## src/rtl/store_buffer.sv

```systemverilog
// Posted-write store buffer: queues committed sb/sh/sw stores and drains them into the
// data memory's single address port whenever a load does not need it.
module store_buffer #(
  parameter int DEPTH = 4,
  parameter int AW    = 11
) (
  input  logic                   clk,
  input  logic                   rst_n,
  input  logic                   st_valid,
  output logic                   st_ready,
  input  logic [AW-1:0]          st_addr,
  input  logic [31:0]            st_data,
  input  logic [2:0]             st_sel,
  input  logic                   ld_valid,
  input  logic [AW-1:0]          ld_addr,
  output logic                   ld_stall,
  output logic                   dmem_we,
  output logic [2:0]             dmem_sel,
  output logic [AW-1:0]          dmem_addr,
  output logic [31:0]            dmem_wd,
  output logic                   sel_err,
  output logic [$clog2(DEPTH):0] count,
  output logic                   empty
);

  localparam int PW = $clog2(DEPTH);
  localparam int CW = PW + 1;
  localparam logic [CW-1:0] FULL_CNT = CW'(DEPTH);

  logic [AW-1:0]    addr_q [DEPTH];
  logic [31:0]      data_q [DEPTH];
  logic [2:0]       sel_q  [DEPTH];
  logic [PW-1:0]    wr_ptr_q, wr_ptr_d;
  logic [PW-1:0]    rd_ptr_q, rd_ptr_d;
  logic [CW-1:0]    count_q, count_d;
  logic             sel_err_q, sel_err_d;
  logic             accept_s, legal_s, push_s, drain_s, hit_s;
  logic [DEPTH-1:0] occ_s;

  function automatic logic sel_legal(input logic [2:0] sel);
    return (sel == 3'b000) || (sel == 3'b001) || (sel == 3'b010);
  endfunction

  assign st_ready = (count_q != FULL_CNT);
  assign empty    = (count_q == {CW{1'b0}});
  assign count    = count_q;
  assign sel_err  = sel_err_q;

  // Entry i is occupied when its distance from the head is below the occupancy.
  always_comb begin
    occ_s = {DEPTH{1'b0}};
    for (int i = 0; i < DEPTH; i++) begin
      occ_s[i] = ({1'b0, PW'(i) - rd_ptr_q} < count_q);
    end
  end

  // Word-granular hazard against occupied entries only.
  always_comb begin
    hit_s = 1'b0;
    for (int i = 0; i < DEPTH; i++) begin
      hit_s = hit_s | (occ_s[i] && (addr_q[i][AW-1:2] == ld_addr[AW-1:2]));
    end
  end

  // Port arbitration: an unstalled load owns the address; otherwise the head drains.
  always_comb begin
    ld_stall  = ld_valid && hit_s;
    dmem_we   = !empty && (!ld_valid || ld_stall);
    dmem_addr = (ld_valid && !ld_stall) ? ld_addr : addr_q[rd_ptr_q];
    dmem_sel  = sel_q[rd_ptr_q];
    dmem_wd   = data_q[rd_ptr_q];
  end

  // Next-state for pointers, occupancy and the illegal-select pulse.
  always_comb begin
    accept_s  = st_valid && st_ready;
    legal_s   = sel_legal(st_sel);
    push_s    = accept_s && legal_s;
    drain_s   = dmem_we;
    sel_err_d = accept_s && !legal_s;
    if (push_s) begin
      wr_ptr_d = wr_ptr_q + PW'(1);
    end else begin
      wr_ptr_d = wr_ptr_q;
    end
    if (drain_s) begin
      rd_ptr_d = rd_ptr_q + PW'(1);
    end else begin
      rd_ptr_d = rd_ptr_q;
    end
    case ({push_s, drain_s})
      2'b10:   count_d = count_q + CW'(1);
      2'b01:   count_d = count_q - CW'(1);
      default: count_d = count_q;
    endcase
  end

  // Control state register.
  always_ff @(posedge clk or negedge rst_n) begin
    if (!rst_n) begin
      wr_ptr_q  <= {PW{1'b0}};
      rd_ptr_q  <= {PW{1'b0}};
      count_q   <= {CW{1'b0}};
      sel_err_q <= 1'b0;
    end else begin
      wr_ptr_q  <= wr_ptr_d;
      rd_ptr_q  <= rd_ptr_d;
      count_q   <= count_d;
      sel_err_q <= sel_err_d;
    end
  end

  // Entry storage carries no reset; occupancy alone decides what is valid.
  always_ff @(posedge clk) begin
    if (push_s) begin
      addr_q[wr_ptr_q] <= st_addr;
      data_q[wr_ptr_q] <= st_data;
      sel_q[wr_ptr_q]  <= st_sel;
    end
  end

endmodule

```

## config.mk

```make
export PLATFORM = ihp-sg13g2
export DESIGN_NAME = store_buffer
export DESIGN_NICKNAME = d
export VERILOG_FILES = /design/src/rtl/store_buffer.sv
export SDC_FILE = /design/constraint.sdc
export NUM_CORES = 1
export LEC_CHECK = 0
export ABC_CLOCK_PERIOD_IN_PS = 1900
export BUFFER_PORTS_ARGS = -buffer_cell sg13g2_buf_2
export CORE_MARGIN = 20
export CORE_UTILIZATION = 55
export CTS_BUF_LIST = sg13g2_buf_16
export DETAILED_ROUTE_END_ITERATION = 12
export PLACE_DENSITY = 0.78
export REMOVE_ABC_BUFFERS = 1
export SETUP_SLACK_MARGIN = 0.5
export SLEW_MARGIN = 40
export SYNTH_ARGS = -nofsm -noshare
export SYNTH_HDL_FRONTEND = slang
export SYNTH_SLANG_ARGS = --single-unit
```

## constraint.sdc

```tcl
create_clock -name clk -period 1.9 [get_ports clk]
set_clock_uncertainty 0.2 [all_clocks]
set_input_delay 0 -clock clk [delete_from_list [all_inputs] [get_ports clk]]
set_output_delay 0 -clock clk [all_outputs]
set_load 0.02 [all_outputs]
```

==> flow_metrics.tcl, run 1 <==
set metrics [dict create \
    status "finished, violations left" \
    violations "negative hold slack, max-fanout violations, negative setup slack" \
    routed-wl-metal4_um 941 \
    min_to "wr_ptr_q[0]" \
    cp_data_required_time_ns 1.70 \
    p_per_area_nw_per_um2 838 \
    irDropWorstVdd_v 0.0470 \
    dp_hpwl_mm 22.2 \
    first_pass_iters 4 \
    wl_per_cell_um 32.5 \
    fp.dieW_um 214 \
    r2r_start "addr_q[1][3]" \
    cts_hold_buf 49 \
    p_leak_uw 0.614 \
    maxCapViolCount 0 \
    viasPerCell 5.86 \
    arrival_ns 1.72 \
    path_clk_slew_ns 0.02 \
    initial_utilization 0.563 \
    fin_crit_ns 1.92 \
    cts.sinks 192 \
    gp_congestion 0.523 \
    synth_seq_cells 192 \
    area_growth_pct 46.5 \
    holdWs_ns -0.0391 \
    path_class "reg2out" \
    cts_tree "done" \
    core_area_um2 29500 \
    grt_max_degree 17 \
    die_y_um 214 \
    path_max_fanout 5 \
    ys_seq_area_frac 0.567 \
    htree_levels 5 \
    tns_ns -0.0286 \
    slew_viol_final 0 \
    yosys.cell_types.count 31 \
    pre_cts_ws_ns 0.138 \
    timing.rr.end "rd_ptr_q[0]" \
    antenna_found_initial 0 \
    synth.top_cell.area_share 0.567 \
    grt_pass1_wl_mm 48.2 \
    endpoint_kind "primary output" \
    cts_buffers 49 \
    clock_tree.buffer_depth 3 \
    fp.dieArea_um2 45700 \
    reg2reg_slack_ns 0.02 \
    timing.fmax_ghz 0.522 \
    synth-main-ff-cell "dfrbpq_1" \
    grt_pass1_vias 6593 \
    reg2reg_depth 11 \
    fin_crit_sh 1.01 \
    metal2Wirelength_mm 19.3 \
    postSynthCellCount 591 \
    drc 0 \
    hold_path.class "in2reg" \
    syn_area_um2 16600 \
    drt-initial-drc-count 245 \
    antennaDiodeCount 0 \
    finalHoldViolations 1 \
    io_pins 115 \
    worst_pin_slew_ns 0.176 \
    final-setup-viol-count 2 \
    drv_fanout 1 \
    max-slew-margin-rel 0.930 \
    yosys_warnings 1 \
    synth.largest_area_cell "dfrbpq_1" \
    finalWirelength_mm 34.5 \
    grt_overflow 0 \
    clock_latency_ns 0.29 \
    rows 45 \
    min_path_cells 6 \
    final_util 0.825 \
    setup_ws_ns -0.0165 \
    ant_nets 0 \
    root_buffer "buf_16" \
    hp-start "st_sel[2]" \
    startpoint_type "register" \
    nWellTaps 0 \
    grtUsageTotal 0.0926 \
    route.vias.total 6220 \
    rsz0062_at_grt "yes" \
    syn_area_per_cell_um2 28.1 \
    synth.top_cells.by_count "192 x dfrbpq_1, 192 x mux2_1, 46 x mux4_1" \
    drive_above_1_share 0.260 \
    n_fill_cell 866 \
    wl_metal3_mm 14.2 \
    yosys-top-cells-area "dfrbpq_1 57%, mux2_1 21%, mux4_1 11%" \
    io_buffers 114 \
    finalNetCount 1124 \
]
[kinds of logic (layout without fill, tap and decap cells)]
kind of cell | after synthesis | after routing | share of synthesized area
multiplexers | 238 | 238 | 0.315
flip-flops | 192 | 192 | 0.567
buffers and inverters | 53 | 340 | 0.0428
AND/OR/NAND/NOR | 50 | 50 | 0.0290
XOR/XNOR | 41 | 41 | 0.0359
AO/OA/AOI/OAI | 16 | 16 | 0.00983
other | 1 | 184 | 0.000437
[power breakdown]
group          internal (uW)  switching, uW
sequential              8130            839
combinational           3820           2390
clock                   3730           1460
[cells in the final DEF (no fill, tap or decap), types with 9 or more instances in the layout]
cell,count
xnor2_1,30
buf_4,9
buf_8,36
buf_16,85
dfrbpq_2,10
buf_2,120
buf_1,37
mux2_1,191
dfrbpq_1,182
xor2_1,11
tiehi,184
mux4_1,46
dlygate4sd3_1,49
[final cells by class]
| type | instances | area [um2] | share of cell area |
|---|---|---|---|
| Timing Repair Buffer | 287 | 4770 | 0.196 |
| Inverter | 4 | 21.8 | 0.000896 |
| Tie cell | 184 | 1340 | 0.0549 |
| Clock buffer | 49 | 2220 | 0.0914 |
| Sequential cell | 192 | 9420 | 0.388 |
| Multi-Input combinational cell | 345 | 6540 | 0.269 |
[per-layer routing]
layer | track usage | share of wire
Metal2 | 0.238 | 0.56
Metal3 | 0.143 | 0.41
Metal4 | 0.000879 | 0.027
Metal5 | 0 | 0.00046
[state kept, by name, summed over array words and instances (netlist names)]
| register | flops |
|---|---|
| wr_ptr_q | 2 |
| count | 3 |
| addr_q | 44 |
| sel_err | 1 |
| data_q | 128 |
| sel_q | 12 |
| rd_ptr_q | 2 |
[critical path, stage by stage, from the launching register on]
cell and delay (ns):
dfrbpq_1 0.22, xnor2_1 0.13, nand4_1 0.16, nor3_1 0.17, a22oi_1 0.15, nand3_1 0.10
buf_4 0.12, buf_4 0.11, mux2_1 0.16, buf_2 0.10
[how the worst max path moves through the flow]
stage / endpoint / slack [ns] / startpoint
2_1_floorplan: addr_q[0][0] / -1.77 / count[0]
3_3_place_gp: dmem_wd[18] / 0.17 / rd_ptr_q[1]
3_5_place_dp: dmem_wd[18] / 0.14 / rd_ptr_q[1]
4_1_cts: dmem_addr[10] / 0.08 / addr_q[0][2]
5_1_grt: dmem_addr[8] / -0.11 / addr_q[1][3]
6_report: dmem_addr[1] / -0.02 / addr_q[1][3]
[per-stage QoR]
step                      std cells  power [uW]  hold WS, ns  area, um2
after detailed placement        900       14000     -0.00848      18700
after CTS                      1027       19700       -0.114      22700
after global placement          900       13800     -0.00468      18700
final                          1061       20400      -0.0391      24300
after floorplan                 725       12700       -0.114      17200
after global routing           1061       21100      -0.0332      24300
[repair_timing]
action                                  CTS  global route
setup buffers                            29            34
hold endpoints to repair                192             1
pin swaps                                16            16
resized for setup                       122           116
endpoints found under the setup margin  223           226
(Power assumes the default switching activity.)
==> inputs of run 2 (changes only) <==
--- a/config.mk
+++ b/config.mk
@@ -10,10 +10,12 @@
 export CORE_MARGIN = 20
 export CORE_UTILIZATION = 55
 export CTS_BUF_LIST = sg13g2_buf_16
+export CTS_CLUSTER_SIZE = 4
 export DETAILED_ROUTE_END_ITERATION = 12
 export PLACE_DENSITY = 0.78
 export REMOVE_ABC_BUFFERS = 1
 export SETUP_SLACK_MARGIN = 0.5
+export SKIP_CTS_REPAIR_TIMING = 1
 export SLEW_MARGIN = 40
 export SYNTH_ARGS = -nofsm -noshare
 export SYNTH_HDL_FRONTEND = slang
==> run 2 against run 1 <==
The flow finishes with violations (max-fanout violations, negative setup slack). Critical path depth unchanged. Worst setup slack improved by 0.0055 ns. Non-clock buffer count decreased by 35. Via count decreased by 4.5%. Clock power about the same. First-iteration DRC count increased by 18%. Sequential share of layout area increased by 1.1 points. Die area unchanged. Design area decreased by 2.9%. Critical path type unchanged. Critical endpoint unchanged. Largest power group unchanged.
==> flow_metrics.tcl, run 2 (synthesized netlist as in run 1, its figures left out) <==
set metrics [dict create \
    endpoint_kind "primary output" \
    fp.dieArea_um2 45700 \
    final_common_cell "mux2_1" \
    worst_pin_slew_ns 0.261 \
    hp-start "ld_addr[1]" \
    worst_path_largest_cell_delay_ns 0.21 \
    metal2Wirelength_mm 18.5 \
    place_area_um2 18700 \
    gp_congestion 0.523 \
    path_class "reg2out" \
    cts.sinks 192 \
    timing.rr.end "rd_ptr_q[0]" \
    cp_data_required_time_ns 1.70 \
    finalWirelength_mm 32.7 \
    rsz0062_at_grt "yes" \
    cpMaxStageDelayCell "dfrbpq_1" \
    path_clk_slew_ns 0.02 \
    io_pins 115 \
    reg_top3 "data_q: 128 flops, addr_q: 44 flops, sel_q: 12 flops" \
    grt_max_degree 17 \
    die_y_um 214 \
    grt_pass1_vias 6198 \
    drv_fanout 1 \
    final_cell_mix "191 x mux2_1, 184 x tiehi, 183 x dfrbpq_1" \
    clock_tree.buffer_depth 3 \
    slew_viol_final 0 \
    p_per_area_nw_per_um2 861 \
    path_max_fanout 7 \
    antennaDiodeCount 0 \
    violations "max-fanout violations, negative setup slack" \
    finalHoldViolations 0 \
    antenna_found_initial 0 \
    final-setup-viol-count 2 \
    largest_register_ffs 128 \
    critical-path-top-delay-family "simple AND/OR/NAND/NOR gates" \
    htree_levels 5 \
    timing.fmax_ghz 0.523 \
    dp.cells 900 \
    rows 45 \
    min_to "dmem_addr[1]" \
    reg2reg_depth 10 \
    io_buffers 114 \
    cts_tree "done" \
    startpoint_type "register" \
    area_growth_pct 42.3 \
    final_cell_count_no_fill 1026 \
    wl_per_cell_um 31.9 \
    wl_metal3_mm 13.7 \
    fin_area_um2 23600 \
    core_area_um2 29500 \
    top_register "data_q" \
    maxCapViolCount 0 \
    initial_utilization 0.563 \
    critical_path_buf_inv_count 3 \
    status "finished, violations left" \
    grt_overflow 0 \
    fin_crit_ns 1.91 \
    route.vias.total 5940 \
    drt-initial-drc-count 288 \
    first_pass_iters 4 \
    final_util 0.801 \
    routed-wl-metal4_um 580 \
    min_path_cells 3 \
    cts_buffers 49 \
    dp_hpwl_mm 22.2 \
    fp.dieW_um 214 \
    finalNetCount 1089 \
    setup_ws_ns -0.0110 \
    reg2reg_slack_ns 0.10 \
    hold_path.class "in2out" \
    grt_pass1_wl_mm 45.0 \
    r2r_start "addr_q[2][5]" \
    max-slew-margin-rel 0.896 \
    arrival_ns 1.71 \
    finalPower_uw 20300 \
    irDropWorstVdd_v 0.00880 \
    grtUsageTotal 0.0867 \
    p_leak_uw 0.637 \
    root_buffer "buf_16" \
    drc 0 \
    viasPerCell 5.79 \
    ant_nets 0 \
    clock_latency_ns 0.29 \
    nWellTaps 0 \
    crit_chain "xnor2_1 > nand3_1 > nor4_2 > a22oi_1 > nand3_1 > buf_2 > buf_4 > mux2_1 > buf_2" \
    fin_crit_sh 1.01 \
    drive_above_1_share 0.247 \
]
==> run 2: changes by cell type in the layout (fill, tap and decap cells not counted), sizes merged <==
cell / before / now
buf: 287 / 251
dlygate4sd3: 49 / 50
==> run 2: area by class of cell <==
cell class	instances	area [um2]
clock buffer	49	2220
fill	934	5860
inverter	4	21.8
multi-input combinational	345	6520
sequential	192	9420
tie	184	1340
timing repair buffer	252	4090
==> run 2: layer usage <==
layer,global-route usage,share of wire
Metal5,0,0
Metal4,0.000488,0.018
Metal3,0.139,0.42
Metal2,0.215,0.56
==> run 2: worst register-to-register path: stages, from the launching register on <==
cell	delay, ns
dfrbpq_1	0.21
xnor2_1	0.14
nand3_1	0.15
nor4_2	0.19
a22oi_1	0.14
nand3_1	0.10
buf_2	0.12
buf_4	0.12
and2_2	0.12
buf_1	0.09
xor2_1	0.11
==> run 2: where the power goes <==
part / switching, uW / internal, uW
Clock: 1450 / 3730
Combinational: 2340 / 3860
Sequential: 821 / 8130
Total: 4610 / 15700
==> run 2: through the flow <==
step                setup WS, ns  TNS (ns)  hold WS [ns]
detailed placement         0.138         0      -0.00848
global route              -0.109    -0.786        0.0451
finish                   -0.0110   -0.0158        0.0383
global placement           0.171         0      -0.00468
CTS                       -0.191     -2.22        -0.321
floorplan                  -1.77   -207.06        -0.114
==> run 2: how the worst max path moves through the flow <==
stage                 start  slack [ns]  depth (start not counted)           end
2_1_floorplan      count[0]       -1.77                          5  addr_q[0][0]
3_3_place_gp    rd_ptr_q[1]        0.17                          6   dmem_wd[18]
3_5_place_dp    rd_ptr_q[1]        0.14                          6   dmem_wd[18]
4_1_cts         rd_ptr_q[1]       -0.19                          6   dmem_wd[18]
5_1_grt        addr_q[2][4]       -0.11                          9  dmem_addr[8]
6_report       addr_q[2][5]       -0.01                          9  dmem_addr[1]
==> inputs of run 3 (changes only) <==
--- a/config.mk
+++ b/config.mk
@@ -8,11 +8,11 @@
 export ABC_CLOCK_PERIOD_IN_PS = 1900
 export BUFFER_PORTS_ARGS = -buffer_cell sg13g2_buf_2
 export CORE_MARGIN = 20
-export CORE_UTILIZATION = 55
+export CORE_UTILIZATION = 45
 export CTS_BUF_LIST = sg13g2_buf_16
 export CTS_CLUSTER_SIZE = 4
 export DETAILED_ROUTE_END_ITERATION = 12
-export PLACE_DENSITY = 0.78
+export PLACE_DENSITY = 0.66
 export REMOVE_ABC_BUFFERS = 1
 export SETUP_SLACK_MARGIN = 0.5
 export SKIP_CTS_REPAIR_TIMING = 1
==> run 3 against run 2 <==
The flow finishes with violations (negative hold slack, max-fanout violations). Design area up 0.61%. Die area up 18%. Clock-buffer cell count unchanged. Critical endpoint is now count[2]. Clock power about the same. Core utilization down 14 points. Worst setup slack better by 0.030 ns. Combinational power down 1%.
==> flow_metrics.tcl, run 3 (synthesized netlist as in run 1, its figures left out) <==
set metrics [dict create \
    wl_per_cell_um 31.1 \
    area_growth_pct 43.1 \
    reg_top3 "data_q: 128 flops, addr_q: 44 flops, sel_q: 12 flops" \
    worst_pin_slew_ns 0.202 \
    grt_pass1_vias 6253 \
    cpMaxStageDelayCell "dfrbpq_2" \
    fin_area_um2 23800 \
    ant_nets 0 \
    worst_path_largest_cell_delay_ns 0.22 \
    min_path_cells 5 \
    antennaDiodeCount 0 \
    route.vias.total 5940 \
    finalWirelength_mm 32.8 \
    startpoint_type "register" \
    cts.sinks 192 \
    rows 50 \
    fp.dieW_um 232 \
    io_pins 115 \
    endpoint_kind "register" \
    switching_share 0.226 \
    clock_tree.buffer_depth 3 \
    seqPwrFrac 0.442 \
    root_buffer "buf_16" \
    grt_max_degree 17 \
    final_common_cell "mux2_1" \
    metal2Wirelength_mm 18.2 \
    largest_register_ffs 128 \
    drive_above_1_share 0.256 \
    path_clk_slew_ns 0.02 \
    top_register "data_q" \
    p_leak_uw 1.03 \
    cts_tree "done" \
    initial_utilization 0.459 \
    path_class "reg2reg" \
    dp_hpwl_mm 23.3 \
    fin_crit_sh 0.990 \
    clock_latency_ns 0.29 \
    htree_levels 5 \
    antenna_found_initial 0 \
    rsz0062_at_grt "yes" \
    fin_crit_ns 1.88 \
    drt-initial-drc-count 226 \
    final-setup-viol-count 0 \
    irDropWorstVdd_v 0.0173 \
    finalHoldViolations 1 \
    p_switching_uw 4570 \
    path_common_cell "buf_1" \
    grtUsageTotal 0.0759 \
    core_area_um2 36200 \
    final_util 0.656 \
    wl_metal3_mm 14.0 \
    fp.dieArea_um2 53900 \
    finalPower_uw 20300 \
    cp_data_required_time_ns 1.87 \
    routed-wl-metal4_um 520 \
    gp_congestion 0.528 \
    io_buffers 114 \
    timing.fmax_ghz 0.532 \
    tns_ns 0 \
    grt_pass1_wl_mm 46.6 \
    cts_buffers 49 \
    grt_overflow 0 \
    violations "negative hold slack, max-fanout violations" \
    max-slew-margin-rel 0.920 \
    first_pass_iters 4 \
    finalNetCount 1118 \
    slew_viol_final 0 \
    drc 0 \
    die_y_um 232 \
    internal_power_uw 15700 \
    p_clk_frac 0.256 \
    drv_fanout 1 \
    p_per_area_nw_per_um2 852 \
    nWellTaps 0 \
    crit_chain "buf_8 > and2_1 > o21ai_1 > a21oi_1 > a22oi_1 > nand3_1 > buf_4 > buf_8 > buf_1 > buf_1 > buf_1 > a221oi_1 > and2_1" \
    combPwrFrac 0.302 \
    place_area_um2 18800 \
    viasPerCell 5.63 \
    hold_path.class "in2reg" \
    holdWs_ns -0.0116 \
    reg2reg_depth 13 \
    status "finished, violations left" \
    maxCapViolCount 0 \
    path_max_fanout 4 \
    final_cell_mix "192 x mux2_1, 184 x tiehi, 177 x dfrbpq_1" \
    arrival_ns 1.85 \
]
-- run 3: cell count changes in the layout (fill, tap and decap cells not counted), sizes merged --
cell	before	now
dlygate4sd3	50	49
buf	251	281
-- run 3: metal layers --
| layer | share of wire | global-route usage | up-vias |
|---|---|---|---|
| Metal5 | 0.00092 | 0 | - |
| Metal4 | 0.016 | 0 | 3 |
| Metal3 | 0.43 | 0.122 | 106 |
| Metal2 | 0.56 | 0.188 | 2710 |
| Metal1 | - | - | 3121 |
-- run 3: area by class of cell --
cell class              instances  area [um2]
fillers                      1530       12400
flip-flops and latches        192        9430
tie cells                     184        1340
inverters                       4        23.6
repair buffers                281        4200
multi-input cells             345        6540
clock buffers                  49        2220
-- run 3: critical path: cells and delay by family (launching register included) --
kind / cells / cell delay [ns]
AND/OR/NAND/NOR: 3 / 0.29
AO/OA/AOI/OAI: 4 / 0.55
buffers and inverters: 6 / 0.51
flip-flops: 1 / 0.22
-- run 3: metrics by stage --
step                worst slack (ns)  std cells
floorplan                      -1.77        725
global placement               0.173        899
detailed placement             0.119        899
CTS                           -0.214        948
global route                 -0.0702       1055
finish                        0.0191       1055
-- run 3: worst paths after layout --
check | startpoint | end | slack [ns]
max in group asynchronous | rst_n | sel_err | 1.32
min reg2reg | sel_q[0][2] | sel_q[0][2] | 0.07
min in group asynchronous | rst_n | rd_ptr_q[1] | 0.16
min | st_sel[2] | wr_ptr_q[0] | -0.01
max | rd_ptr_q[0] | count[2] | 0.02
max reg2reg | rd_ptr_q[0] | count[2] | 0.02
-- run 3: power groups by stage --
stage | registers, uW | logic [uW] | clock network, uW
final | 8950 | 6130 | 5170
after global routing | 9120 | 6520 | 5390
after CTS | 8920 | 5120 | 5220
after detailed placement | 8960 | 5070 | 0
after global placement | 8830 | 5020 | 0
after floorplan | 8920 | 3760 | 0
